$ cat config.mk
export PLATFORM = ihp-sg13g2
export DESIGN_NAME = pulpemu_reset_seq
export DESIGN_NICKNAME = d
export VERILOG_FILES = /design/src/rtl/pulpemu_reset_seq_pkg.sv /design/src/rtl/pulpemu_reset_seq_debounce.sv /design/src/rtl/pulpemu_reset_seq.sv
export SDC_FILE = /design/constraint.sdc
export NUM_CORES = 1
export LEC_CHECK = 0
export ABC_CLOCK_PERIOD_IN_PS = 1600
export BUFFER_PORTS_ARGS = -buffer_cell sg13g2_buf_2
export CORE_ASPECT_RATIO = 0.9
export CORE_UTILIZATION = 58
export CTS_BUF_LIST = sg13g2_buf_16
export DETAILED_ROUTE_END_ITERATION = 10
export GPL_TIMING_DRIVEN = 0
export HOLD_SLACK_MARGIN = 0.12
export PLACE_DENSITY = 0.88
export SKIP_CTS_REPAIR_TIMING = 1
export SLEW_MARGIN = 20
export SYNTH_ARGS = -nofsm -noshare
export SYNTH_HDL_FRONTEND = slang
export SYNTH_HIERARCHICAL = 1
export SYNTH_SLANG_ARGS = --single-unit
$ cat constraint.sdc
create_clock -name ref_clk -period 1.6 [get_ports ref_clk]
set_clock_uncertainty 0.2 [all_clocks]
set_input_delay 0.16 -clock ref_clk [delete_from_list [all_inputs] [get_ports ref_clk]]
set_output_delay 0.16 -clock ref_clk [all_outputs]
set_load 0.05 [all_outputs]
$ cat src/rtl/pulpemu_reset_seq_pkg.sv
// Shared types and helpers for the FPGA emulation reset sequencer.
package pulpemu_reset_pkg;

  localparam int RESET_COUNT_W = 8;

  typedef enum logic [1:0] {
    S_LOCK_WAIT = 2'd0,
    S_HOLD      = 2'd1,
    S_JTAG_REL  = 2'd2,
    S_RUN       = 2'd3
  } rst_state_e;

  typedef enum logic [1:0] {
    CAUSE_POR       = 2'd0,
    CAUSE_LOCK_LOSS = 2'd1,
    CAUSE_BUTTON    = 2'd2,
    CAUSE_SW        = 2'd3
  } rst_cause_e;

  function automatic logic [RESET_COUNT_W-1:0] sat_inc(input logic [RESET_COUNT_W-1:0] v);
    return (&v) ? v : v + RESET_COUNT_W'(1);
  endfunction

endpackage

$ cat src/rtl/pulpemu_reset_seq_debounce.sv
// Two-flop synchroniser plus debouncer: the output level follows the input only
// after it has differed for DEBOUNCE_CYCLES consecutive cycles.
module pulpemu_debounce #(
  parameter int unsigned DEBOUNCE_CYCLES = 16
) (
  input  logic ref_clk,
  input  logic reset,
  input  logic async_in,
  output logic level_out
);

  localparam int unsigned CNT_W = $clog2(DEBOUNCE_CYCLES + 1);

  logic             sync1_q, sync2_q;
  logic [CNT_W-1:0] cnt_q, cnt_d;
  logic             level_q, level_d;

  // NOTE: every always_comb output gets a default first so no path leaves it unassigned (no latch).
  always_comb begin
    cnt_d   = '0;
    level_d = level_q;
    if (sync2_q != level_q) begin
      if (cnt_q == CNT_W'(DEBOUNCE_CYCLES - 1)) begin
        level_d = sync2_q;
      end else begin
        cnt_d = cnt_q + CNT_W'(1);
      end
    end
  end

  // NOTE: non-blocking assignments so every flop samples pre-edge values.
  always_ff @(posedge ref_clk) begin
    if (reset) begin
      sync1_q <= 1'b0;
      sync2_q <= 1'b0;
      cnt_q   <= '0;
      level_q <= 1'b0;
    end else begin
      sync1_q <= async_in;
      sync2_q <= sync1_q;
      cnt_q   <= cnt_d;
      level_q <= level_d;
    end
  end

  assign level_out = level_q;

endmodule

$ cat src/rtl/pulpemu_reset_seq.sv
// Reset sequencer: waits for a stable clock lock, holds both resets, releases the
// TAP reset JTAG_LEAD cycles ahead of the SoC reset, and records the last cause.
module pulpemu_reset_seq
  import pulpemu_reset_pkg::*;
#(
  parameter int unsigned DEBOUNCE_CYCLES = 16,
  parameter int unsigned LOCK_STABLE     = 8,
  parameter int unsigned HOLD_CYCLES     = 32,
  parameter int unsigned JTAG_LEAD       = 4
) (
  input  logic                     ref_clk,
  input  logic                     reset,
  input  logic                     pad_reset_btn,
  input  logic                     clk_locked,
  input  logic                     sw_reset_req,
  output logic                     soc_reset_n,
  output logic                     jtag_trst_n,
  output logic [1:0]               seq_state,
  output logic [1:0]               last_cause,
  output logic [RESET_COUNT_W-1:0] reset_count
);

  localparam int unsigned LOCK_W = $clog2(LOCK_STABLE + 1);
  localparam int unsigned HOLD_W = $clog2(HOLD_CYCLES + 1);
  localparam int unsigned LEAD_W = $clog2(JTAG_LEAD + 1);

  logic btn_db;
  logic lsync1_q, lsync2_q;
  logic locked_s;

  rst_state_e              state_q, state_d;
  rst_cause_e              cause_q, cause_d;
  logic [LOCK_W-1:0]       lock_cnt_q, lock_cnt_d;
  logic [HOLD_W-1:0]       hold_cnt_q, hold_cnt_d;
  logic [LEAD_W-1:0]       lead_cnt_q, lead_cnt_d;
  logic [RESET_COUNT_W-1:0] count_q, count_d;
  logic                    soc_q, soc_d;
  logic                    jtag_q, jtag_d;
  logic                    btn_prev_q;
  logic                    btn_rise;

  pulpemu_debounce #(
    .DEBOUNCE_CYCLES(DEBOUNCE_CYCLES)
  ) u_btn_debounce (
    .ref_clk  (ref_clk),
    .reset    (reset),
    .async_in (pad_reset_btn),
    .level_out(btn_db)
  );

  assign locked_s = lsync2_q;
  assign btn_rise = btn_db & ~btn_prev_q;

  always_comb begin
    state_d    = state_q;
    cause_d    = cause_q;
    lock_cnt_d = lock_cnt_q;
    hold_cnt_d = hold_cnt_q;
    lead_cnt_d = lead_cnt_q;
    count_d    = count_q;
    soc_d      = soc_q;
    jtag_d     = jtag_q;

    if (state_q != S_LOCK_WAIT && !locked_s) begin
      // Lock loss overrides everything once the sequence has left S_LOCK_WAIT.
      state_d    = S_LOCK_WAIT;
      cause_d    = CAUSE_LOCK_LOSS;
      lock_cnt_d = '0;
      hold_cnt_d = '0;
      lead_cnt_d = '0;
      soc_d      = 1'b0;
      jtag_d     = 1'b0;
      if (state_q == S_RUN) count_d = sat_inc(count_q);
    end else begin
      case (state_q)
        S_LOCK_WAIT: begin
          soc_d  = 1'b0;
          jtag_d = 1'b0;
          if (!locked_s) begin
            lock_cnt_d = '0;
          end else if (lock_cnt_q == LOCK_W'(LOCK_STABLE - 1)) begin
            lock_cnt_d = '0;
            hold_cnt_d = '0;
            state_d    = S_HOLD;
          end else begin
            lock_cnt_d = lock_cnt_q + LOCK_W'(1);
          end
        end
        S_HOLD: begin
          if (btn_db) begin
            hold_cnt_d = '0;
          end else if (hold_cnt_q == HOLD_W'(HOLD_CYCLES - 1)) begin
            hold_cnt_d = '0;
            lead_cnt_d = '0;
            jtag_d     = 1'b1;
            state_d    = S_JTAG_REL;
          end else begin
            hold_cnt_d = hold_cnt_q + HOLD_W'(1);
          end
        end
        S_JTAG_REL: begin
          if (lead_cnt_q == LEAD_W'(JTAG_LEAD - 1)) begin
            lead_cnt_d = '0;
            soc_d      = 1'b1;
            state_d    = S_RUN;
          end else begin
            lead_cnt_d = lead_cnt_q + LEAD_W'(1);
          end
        end
        S_RUN: begin
          if (btn_rise || sw_reset_req) begin
            cause_d    = btn_rise ? CAUSE_BUTTON : CAUSE_SW;
            state_d    = S_HOLD;
            hold_cnt_d = '0;
            soc_d      = 1'b0;
            jtag_d     = 1'b0;
            count_d    = sat_inc(count_q);
          end
        end
        default: state_d = S_LOCK_WAIT;
      endcase
    end
  end

  always_ff @(posedge ref_clk) begin
    if (reset) begin
      lsync1_q   <= 1'b0;
      lsync2_q   <= 1'b0;
      state_q    <= S_LOCK_WAIT;
      cause_q    <= CAUSE_POR;
      lock_cnt_q <= '0;
      hold_cnt_q <= '0;
      lead_cnt_q <= '0;
      count_q    <= '0;
      soc_q      <= 1'b0;
      jtag_q     <= 1'b0;
      btn_prev_q <= 1'b0;
    end else begin
      lsync1_q   <= clk_locked;
      lsync2_q   <= lsync1_q;
      state_q    <= state_d;
      cause_q    <= cause_d;
      lock_cnt_q <= lock_cnt_d;
      hold_cnt_q <= hold_cnt_d;
      lead_cnt_q <= lead_cnt_d;
      count_q    <= count_d;
      soc_q      <= soc_d;
      jtag_q     <= jtag_d;
      btn_prev_q <= btn_db;
    end
  end

  assign soc_reset_n = soc_q;
  assign jtag_trst_n = jtag_q;
  assign seq_state   = state_q;
  assign last_cause  = cause_q;
  assign reset_count = count_q;

endmodule

==> qor.yml, run 1 <==
critPathMaxFanout: 8
finalWirelength_um: 5940
grtUsageTotal: 0.0674
dp_hpwl_um: 3920
hold_slack_ns: 0.106
wire_per_inst_um: 21.3
initial_core_util: 0.624
final_nets: 284
regArea_mm2: 0.00186
clockRootBuffer: "buf_16"
crit_arrival_ns: 1.33
drt_first_pass_iters: 4
clk_latency_ns: 0.16
dpl.cell_count: 253
syn_area_per_cell_um2: 17.4
drt_iter0_markers: 72
fin_crit_ns: 1.49
cp.required_ns: 1.44
setup_tns_ns: 0
io_pins: 19
num_vias: 1549
num_antenna_cells: 0
rsz0062_at_grt: "yes"
critPathTopFamily: "buffers and inverters"
max_slew_margin: 0.878
fill_cells: 192
power_frac_clock: 0.456
status: "finished, final reports clean"
multi_input_area_mm2: 0.00140
drc: 0
cts_tree: "done"
setup_viol: 0
postSynthCellCount: 195
ys_seq_area_frac: 0.547
drive_above_1_share: 0.129
grt_pass1_wl_um: 9110
tightest_slew_ns: 0.307
intPower_w: 0.00213
clkTransAtPathRegs_ns: 0.02
fin_crit_sh: 0.931
synth_seq_cells: 38
avgViaCountPerCell: 5.55
synthToLayoutAreaGrowth_pct: 32.1
clockBufferDepth: 2
leakage_nw: 95.7
htree_levels: 3
place_area_mm2: 0.00386
combPwrFrac: 0.019
dieArea_mm2: 0.0125
max_cap_violations: 0
grt_max_degree: 9
crit_top_cell: "buf_1"
final_area_mm2: 0.00449
cp_slowest_cell: "dfrbpq_1"
slew_viol_final: 0
worst_setup_path_start_kind: "flop"
grt-ovfl-total: 0
p_per_area_mw_per_mm2: 550
critPathMaxStageDelay_ns: 0.21
ant_nets: 0
path_cells: "buf_8 > buf_1 > nand2_1 > a221oi_1 > buf_1 > buf_1 > xnor2_1 > nor2_1"
port_buffers: 18
netlist_area_mm2: 0.00340
cts_sinks: 38
p_seq_frac: 0.525
switching_share: 0.137
gp_congestion: 0.471
mostFrequentLayoutCells: "38 x dfrbpq_1, 38 x tiehi, 20 x nor2_1, 19 x a21oi_1, 18 x buf_2"
num_rows: 18
hp-class: "reg2reg"
fin_cells: 279
finalHoldViolations: 0
cp_num_buf_inv: 4
coreArea_mm2: 0.00545
end_kind: "flop"
taps: 0
grt_pass1_vias: 1516
ir_worst_vdd_mv: 3.47
dieHeight_um: 108
p_switching_w: 0.000339
antenna_found_initial: 0
post-route-util: 0.824
cts_inserted_buffers: 9
timing.fmax_mhz: 672
synth.distinct_cells: 31
crit_type: "reg2reg"
yosys_warnings: 4
die_w_um: 116
drv_fanout: 0
sequential cells by signal, summed over array words and instances, names as in the netlist, 2 cells and up:
signal	flops
seq_state	2
lock_cnt_q	4
reset_count	8
lead_cnt_q	3
last_cause	2
hold_cnt_q	6
u_btn_debounce/cnt_q	5
power by group through the flow:
stage               combinational, W  sequential [W]  clock (W)
floorplan                  0.0000240         0.00131          0
global placement           0.0000322         0.00131          0
detailed placement         0.0000338         0.00131          0
CTS                        0.0000344         0.00130    0.00114
global route               0.0000531         0.00130    0.00118
finish                     0.0000471         0.00130    0.00113
cells by family (layout without fill, tap and decap cells):
logic type             count (synthesis)  count (layout)  share of synthesized area
AO/OA/AOI/OAI                         36              36                      0.105
XOR/XNOR                              10              10                     0.0427
buffers and inverters                 14              62                     0.0368
flip-flops                            38              38                      0.547
multiplexers                           4               4                     0.0213
other                                  2              38                    0.00427
AND/OR/NAND/NOR                       91              91                      0.243
final cells by class:
type | instances | share of cell area
Sequential cell | 38 | 0.414
Clock inverter | 2 | 0.00242
Inverter | 9 | 0.0109
Timing Repair Buffer | 37 | 0.0913
Clock buffer | 9 | 0.0909
Multi-Input combinational cell | 141 | 0.312
Tie cell | 38 | 0.0614
Buffer | 5 | 0.0170
final timing paths:
| kind | start | end | slack, ns | depth (start not counted) |
|---|---|---|---|---|
| setup / recovery | seq_state[1] | reset_count[0] | 0.11 | 8 |
| hold / removal | jtag_trst_n | jtag_trst_n | 0.11 | 2 |
| setup reg to reg | seq_state[1] | reset_count[0] | 0.11 | 8 |
| hold reg to reg | jtag_trst_n | jtag_trst_n | 0.11 | 2 |
per-stage QoR:
stage | setup slack, ns | total power, W
after floorplan | 0.253 | 0.00133
after global placement | 0.223 | 0.00134
after detailed placement | 0.0919 | 0.00134
after CTS | 0.0775 | 0.00247
after global routing | -0.0150 | 0.00253
final | 0.111 | 0.00247
cells in the mapped netlist:
| cell type | count | area (µm²) |
|---|---|---|
| nand2b_1 | 5 | 45.4 |
| nand3_1 | 13 | 118 |
| nor2b_1 | 14 | 127 |
| buf_1 | 2 | 14.5 |
| buf_4 | 1 | 14.5 |
| and4_2 | 3 | 49.0 |
| nand2_1 | 16 | 116 |
| a21o_1 | 1 | 12.7 |
| xnor2_1 | 5 | 72.6 |
| and2_1 | 3 | 27.2 |
| a21oi_2 | 1 | 14.5 |
| nor4_1 | 1 | 10.9 |
| mux2_1 | 4 | 72.6 |
| dfrbpq_1 | 38 | 1860 |
| or3_1 | 1 | 12.7 |
| or4_1 | 1 | 14.5 |
| nor2_2 | 1 | 10.9 |
| inv_1 | 9 | 49.0 |
| nor2b_2 | 1 | 12.7 |
| nand4_1 | 4 | 43.5 |
| xor2_1 | 5 | 72.6 |
| tiehi | 2 | 14.5 |
| a21oi_1 | 19 | 172 |
| nor3_1 | 3 | 27.2 |
| a221oi_1 | 4 | 58.1 |
| nor2_1 | 20 | 145 |
| and3_1 | 1 | 12.7 |
| or2_1 | 1 | 9.07 |
| o21ai_1 | 11 | 99.8 |
| buf_8 | 2 | 47.2 |
| and4_1 | 3 | 43.5 |
tightest hold or removal path, stage by stage, from the launching register on:
cell and delay [ns]:
dfrbpq_1 0.17, nand3_1 0.04, a21oi_1 0.06
routing by layer:
metal | routed length, µm | global-route usage | vias up | share of wire
Metal4 | 209 | 0.00529 | 2 | 0.035
Metal3 | 2330 | 0.0962 | 35 | 0.39
Metal5 | 1 | 0 | - | 0.00017
Metal1 | - | - | 837 | -
Metal2 | 3400 | 0.184 | 675 | 0.57
Power figures use the tool's default switching activity.
==> inputs of run 2 (changes only) <==
--- a/config.mk
+++ b/config.mk
@@ -5,12 +5,13 @@
 export SDC_FILE = /design/constraint.sdc
 export NUM_CORES = 1
 export LEC_CHECK = 0
+export ABC_AREA = 1
 export ABC_CLOCK_PERIOD_IN_PS = 1600
-export BUFFER_PORTS_ARGS = -buffer_cell sg13g2_buf_2
 export CORE_ASPECT_RATIO = 0.9
-export CORE_UTILIZATION = 58
+export CORE_UTILIZATION = 61
 export CTS_BUF_LIST = sg13g2_buf_16
 export DETAILED_ROUTE_END_ITERATION = 10
+export DONT_BUFFER_PORTS = 1
 export GPL_TIMING_DRIVEN = 0
 export HOLD_SLACK_MARGIN = 0.12
 export PLACE_DENSITY = 0.88
==> run 2 against run 1 <==
Sequential share of layout area is 2.8 points higher. Synthesized area is 0.53% lower. Non-clock buffer count is 27 lower. Die area is 3.7% lower. Utilization is 2.9 points lower. Combinational power is 17% lower. Worst hold slack worse by 0.021 ns. Wire length is 12% lower. Critical endpoint is now reset_count[5].
==> qor.yml, run 2 <==
status: "finished, final reports clean"
hp-class: "reg2reg"
timing.fmax_mhz: 705  # +5.0%
regArea_mm2: 0.00187  # +0.49%
synthToLayoutAreaGrowth_pct: 25.1
setup_viol: 0  # unchanged
cp.required_ns: 1.43  # about the same
io_pins: 19  # unchanged
largest_reg_flops: 8  # unchanged
finalHoldViolations: 0  # unchanged
synth.most_common_cell: "dfrbpq_1"
grt_max_degree: 9  # unchanged
gp_congestion: 0.488  # +3.4%
crit_arrival_ns: 1.25  # -0.08 ns
num_antenna_cells: 0  # unchanged
cts_inserted_buffers: 9  # unchanged
synthDominantCellAreaShare: 0.550  # +0.00295
grtUsageTotal: 0.0678  # +0.000353
fin_crit_sh: 0.886  # -0.0443
critPathTopFamily: "simple AND/OR/NAND/NOR gates"
antenna_found_initial: 0  # unchanged
mostFrequentLayoutCells: "38 x tiehi, 33 x dfrbpq_1, 29 x inv_1, 28 x nand2_1, 23 x nor2_1"
drt_first_pass_iters: 4  # unchanged
rsz0062_at_grt: "no"
drive_above_1_share: 0.121  # -0.00771
num_vias: 1486  # -4.1%
clkTransAtPathRegs_ns: 0.02  # about the same
synthTopCellsByCount: "38 x dfrbpq_1, 28 x nand2_1, 27 x inv_1"
ir_worst_vdd_mv: 4.50  # +30%
syn_area_per_cell_um2: 15.9  # -8.9%
synth_seq_cells: 38  # unchanged
grt_pass1_wl_um: 8680  # -4.7%
ant_nets: 0  # unchanged
cp_num_buf_inv: 2  # -2
htree_levels: 3  # unchanged
yosys_warnings: 4  # unchanged
coreArea_mm2: 0.00532  # -2.4%
netlist_area_mm2: 0.00338  # -0.53%
cp_slowest_cell: "dfrbpq_1"
dp_hpwl_um: 3680  # -6.2%
path_cells: "inv_1 > nor3_2 > nand4_1 > buf_4 > nand2_2 > nand2_1 > a21oi_2"
critPathMaxFanout: 8  # unchanged
port_buffers: 0  # -18
postSynthCellCount: 213  # +9.2%
dpl.cell_count: 252  # -0.40%
tightest_slew_ns: 0.302  # -0.00455 ns
cts_tree: "done"
crit_type: "reg2reg"
cts_sinks: 38  # unchanged
pre_cts_slack_ns: 0.0320  # -0.0599 ns
drt_iter0_markers: 134  # +86%
leakage_nw: 97.8  # +2.2%
drc: 0  # unchanged
avgViaCountPerCell: 5.46  # -1.6%
max_slew_margin: 0.880  # +0.00182
slew_viol_final: 0  # unchanged
clk_latency_ns: 0.16  # about the same
yosysTopAreaCell: "dfrbpq_1"
clockBufferDepth: 2  # unchanged
p_per_area_mw_per_mm2: 579  # +5.3%
fill_cells: 209  # +8.9%
final_nets: 277  # -2.5%
dieHeight_um: 106  # -1.9%
initial_core_util: 0.636  # +0.0119
drv_fanout: 0  # unchanged
multi_input_area_mm2: 0.00133  # -5.1%
end_kind: "flop"
grt-ovfl-total: 0  # unchanged
dieArea_mm2: 0.0120  # -3.7%
setup_tns_ns: 0  # unchanged
synth.distinct_cells: 26  # -16%
taps: 0  # unchanged
final_common_cell: "tiehi"
num_rows: 18  # unchanged
synth_area_leaders: "dfrbpq_1 55%, nand2_1 6.0%, nor2_1 4.9%"
finalWirelength_um: 5240  # -12%
wire_per_inst_um: 19.3  # -9.4%
die_w_um: 114  # -1.9%
worst_setup_path_start_kind: "flop"
clockRootBuffer: "buf_16"
grt_pass1_vias: 1469  # -3.1%
max_cap_violations: 0  # unchanged
fin_ws_ns: 0.182  # +0.0708 ns
fin_crit_ns: 1.42  # -0.0708 ns
critPathMaxStageDelay_ns: 0.36  # +0.15 ns
ys_seq_area_frac: 0.550  # +0.00295
fin_cells: 272  # -2.5%
synth-main-ff-cell: "dfrbpq_1"
hold_slack_ns: 0.0851  # -0.0211 ns
-- run 2: changes by cell type in the layout (fill, tap and decap cells not counted), sizes merged, moves of 5 or more --
cell	previous run	this run
and4	6	0
buf	39	16
inv	11	29
nand2	16	32
nor2	21	26
nor2b	15	10
-- run 2: worst paths after layout --
path | startpoint | end | slack (ns) | cells after the start
min reg2reg | lead_cnt_q[1] | lead_cnt_q[1] | 0.09 | 2
max | reset_count[3] | reset_count[5] | 0.18 | 7
min | lead_cnt_q[1] | lead_cnt_q[1] | 0.09 | 2
max reg2reg | reset_count[3] | reset_count[5] | 0.18 | 7
-- run 2: cell type report --
class                           instances  area share
Multi-Input combinational cell        143       0.314
Timing Repair Buffer                   12      0.0377
Sequential cell                        38       0.442
Inverter                               27      0.0347
Clock buffer                            9      0.0964
Buffer                                  3     0.00729
Tie cell                               38      0.0652
Clock inverter                          2     0.00257
-- run 2: kinds of logic (layout without fill, tap and decap cells) --
logic type             after synthesis  in the layout  synth area share
AO/OA/AOI/OAI                       38             38             0.114
AND/OR/NAND/NOR                     98             98             0.249
buffers and inverters               30             53            0.0525
flip-flops                          38             38             0.550
other                                2             38           0.00429
XOR/XNOR                             7              7            0.0300
-- run 2: where the power goes --
| part | switching (W) | internal, W |
|---|---|---|
| Sequential | 0.00000234 | 0.00130 |
| Clock | 0.000297 | 0.000819 |
| Combinational | 0.0000251 | 0.0000139 |
| Total | 0.000325 | 0.00213 |
-- run 2: per-layer routing --
metal	wire length, µm	up-vias	GRT usage
Metal5	0	-	0
Metal4	230	0	0.00282
Metal3	2040	47	0.0992
Metal2	2970	641	0.179
Metal1	-	798	-
-- run 2: through the flow --
stage	util	total power, W	area [µm²]
final	0.795	0.00245	4230
after global routing	0.795	0.00252	4230
after CTS	0.768	0.00246	4090
after detailed placement	0.689	0.00133	3670
after global placement	0.685	0.00133	3650
after floorplan	-	0.00133	3650
-- run 2: worst register-to-register path, stage delays in order (launching register included) --
cell and delay [ns]:
dfrbpq_1 0.36, inv_1 0.12, nor3_2 0.15, nand4_1 0.12
buf_4 0.13, nand2_2 0.06, nand2_1 0.07, a21oi_2 0.07
==> inputs of run 3 (changes only) <==
--- a/config.mk
+++ b/config.mk
@@ -8,8 +8,10 @@
 export ABC_AREA = 1
 export ABC_CLOCK_PERIOD_IN_PS = 1600
 export CORE_ASPECT_RATIO = 0.9
+export CORE_MARGIN = 20
 export CORE_UTILIZATION = 61
 export CTS_BUF_LIST = sg13g2_buf_16
+export CTS_CLUSTER_DIAMETER = 80
 export DETAILED_ROUTE_END_ITERATION = 10
 export DONT_BUFFER_PORTS = 1
 export GPL_TIMING_DRIVEN = 0
==> run 3 against run 2 <==
The flow now finishes with violations (negative setup slack). Cell area is 1.7% higher. Non-clock buffer count rose by 4. Clock-buffer cell count unchanged. Global-route usage is 0.91 points lower. Die area up 9.3%. Flip-flop and latch count stayed put. Largest cell class unchanged. Largest power group unchanged.
==> qor.yml, run 3 (same netlist as run 2, synthesis figures left out) <==
final_area_mm2: 0.00430  # +1.7%
end_kind: "flop"
timing.fmax_mhz: 623  # -12%
drt_first_pass_iters: 4  # unchanged
finalWirelength_um: 5730  # +9.2%
num_rows: 17  # -1
drv_fanout: 0  # unchanged
wl_metal4_um: 398  # +73%
violations: "negative setup slack"
taps: 0  # unchanged
crit_type: "reg2reg"
critPathMaxStageDelay_ns: 0.36  # about the same
topRoutingLayerUsed: "Metal5"
grt_pass1_wl_um: 8560  # -1.3%
cp_num_buf_inv: 2  # unchanged
wl_metal2_um: 3180  # +7.0%
path_cells: "nand2_1 > a21oi_2 > buf_2 > buf_1 > nand3_1 > a21oi_2"
cp_num_cells: 6  # -1
antenna_found_initial: 0  # unchanged
intPower_w: 0.00213  # +0.21%
max_slew_margin: 0.879  # about the same
leakage_nw: 81.4  # -17%
avgViaCountPerCell: 5.61  # +2.7%
num_vias: 1549  # +4.2%
clkTransAtPathRegs_ns: 0.02  # about the same
grt_max_degree: 9  # unchanged
clockRootBuffer: "buf_16"
ir_worst_vdd_mv: 3.05  # -32%
post-route-util: 0.856  # +0.0608
num_antenna_cells: 0  # unchanged
drc: 0  # unchanged
p_switching_w: 0.000323  # -0.57%
fin_ws_ns: -0.00457  # -0.186 ns
cts_sinks: 38  # unchanged
rr_worst_depth: 6  # -1
clockBufferDepth: 2  # unchanged
final_nets: 281  # +1.4%
finalHoldViolations: 0  # unchanged
slew_viol_final: 0  # unchanged
place_area_mm2: 0.00367  # unchanged
drive_above_1_share: 0.112  # -0.00900
combPwrFrac: 0.018  # +0.002
crit_top_cell: "a21oi_2"
grt_pass1_vias: 1444  # -1.7%
max_cap_violations: 0  # unchanged
drt_iter0_markers: 129  # -3.7%
critPathMaxFanout: 8  # unchanged
die_w_um: 119  # +4.4%
cp_slowest_cell: "dfrbpq_1"
setup_tns_ns: -0.00457  # -0.00457 ns
initial_core_util: 0.673  # +0.0374
grtUsageTotal: 0.0587  # -0.00914
io_pins: 19  # unchanged
p_per_area_mw_per_mm2: 570  # -1.5%
final_common_cell: "tiehi"
crit_arrival_ns: 1.43  # +0.18 ns
wire_per_inst_um: 20.8  # +7.7%
clk_latency_ns: 0.16  # about the same
cts_inserted_buffers: 9  # unchanged
dp_hpwl_um: 3650  # -0.70%
tightest_slew_ns: 0.302  # +0.000338 ns
cp.required_ns: 1.43  # about the same
dieArea_mm2: 0.0131  # +9.3%
critPathTopFamily: "simple AND/OR/NAND/NOR gates"
wl_metal3_um: 2120  # +3.6%
mostFrequentLayoutCells: "38 x tiehi, 35 x dfrbpq_1, 29 x inv_1, 28 x nand2_1, 23 x nor2_1"
coreArea_mm2: 0.00503  # -5.6%
status: "complete, but fails checks"
power_frac_clock: 0.453  # -0.002
hold_depth: 2  # unchanged
ant_nets: 0  # unchanged
synthToLayoutAreaGrowth_pct: 27.2
finalPower_w: 0.00246  # +0.11%
gp_congestion: 0.493  # +1.1%
fill_cells: 154  # -26%
rsz0062_at_grt: "yes"
grt-ovfl-total: 0  # unchanged
switching_share: 0.131  # -0.000888
cts_tree: "done"
p_seq_frac: 0.529  # about the same
port_buffers: 0  # unchanged
htree_levels: 3  # unchanged
fin_crit_sh: 1.00  # +0.116
dieHeight_um: 111  # +4.7%
hp-class: "reg2reg"
setup_viol: 1  # +1
fin_crit_ns: 1.60  # +0.186 ns
worst_setup_path_start_kind: "flop"
pre_cts_slack_ns: 0.0200  # -0.0120 ns
largest_reg_flops: 8  # unchanged
[run 3: cell count changes in the layout (fill, tap and decap cells not counted), sizes merged]
cell,change
buf,-1
dlygate4sd3,+5
[run 3: final timing paths]
path                 start              to  slack, ns
max           seq_state[1]  reset_count[2]     -0.005
min reg2reg  lock_cnt_q[3]   lock_cnt_q[3]        0.1
max reg2reg   seq_state[1]  reset_count[2]     -0.005
min          lock_cnt_q[3]   lock_cnt_q[3]        0.1
[run 3: metrics by stage]
step / cells / hold slack (ns)
finish: 276 / 0.0970
global route: 276 / 0.119
CTS: 263 / -0.148
detailed placement: 252 / 0.0204
global placement: 249 / 0.0179
floorplan: 249 / 0.0128
[run 3: power groups by stage]
stage                     logic [W]  registers, W  clock network [W]
after floorplan           0.0000226       0.00131                  0
after global placement    0.0000252       0.00131                  0
after detailed placement  0.0000272       0.00131                  0
after CTS                 0.0000281       0.00130            0.00112
after global routing      0.0000504       0.00130            0.00116
final                     0.0000449       0.00130            0.00111
[run 3: layout make-up]
| class | instances | area, µm² | area share |
|---|---|---|---|
| multi-input cells | 143 | 1330 | 0.309 |
| inverters | 27 | 147 | 0.0341 |
| clock buffers | 9 | 408 | 0.0949 |
| flip-flops and latches | 38 | 1870 | 0.434 |
| plain buffers | 3 | 30.8 | 0.00717 |
| clock inverters | 2 | 10.9 | 0.00253 |
| tie cells | 38 | 276 | 0.0641 |
| repair buffers | 16 | 234 | 0.0544 |
[run 3: metal layers]
metal / vias to the layer above / track usage
Metal4: 11 / 0.00723
Metal2: 654 / 0.151
Metal1: 806 / -
Metal3: 78 / 0.0858
Metal5: - / 0
[run 3: worst register-to-register path: stages, from the launching register on]
cell and delay, ns:
dfrbpq_1 0.36, nand2_1 0.24, a21oi_2 0.12, buf_2 0.11
buf_1 0.17, nand3_1 0.17, a21oi_2 0.10
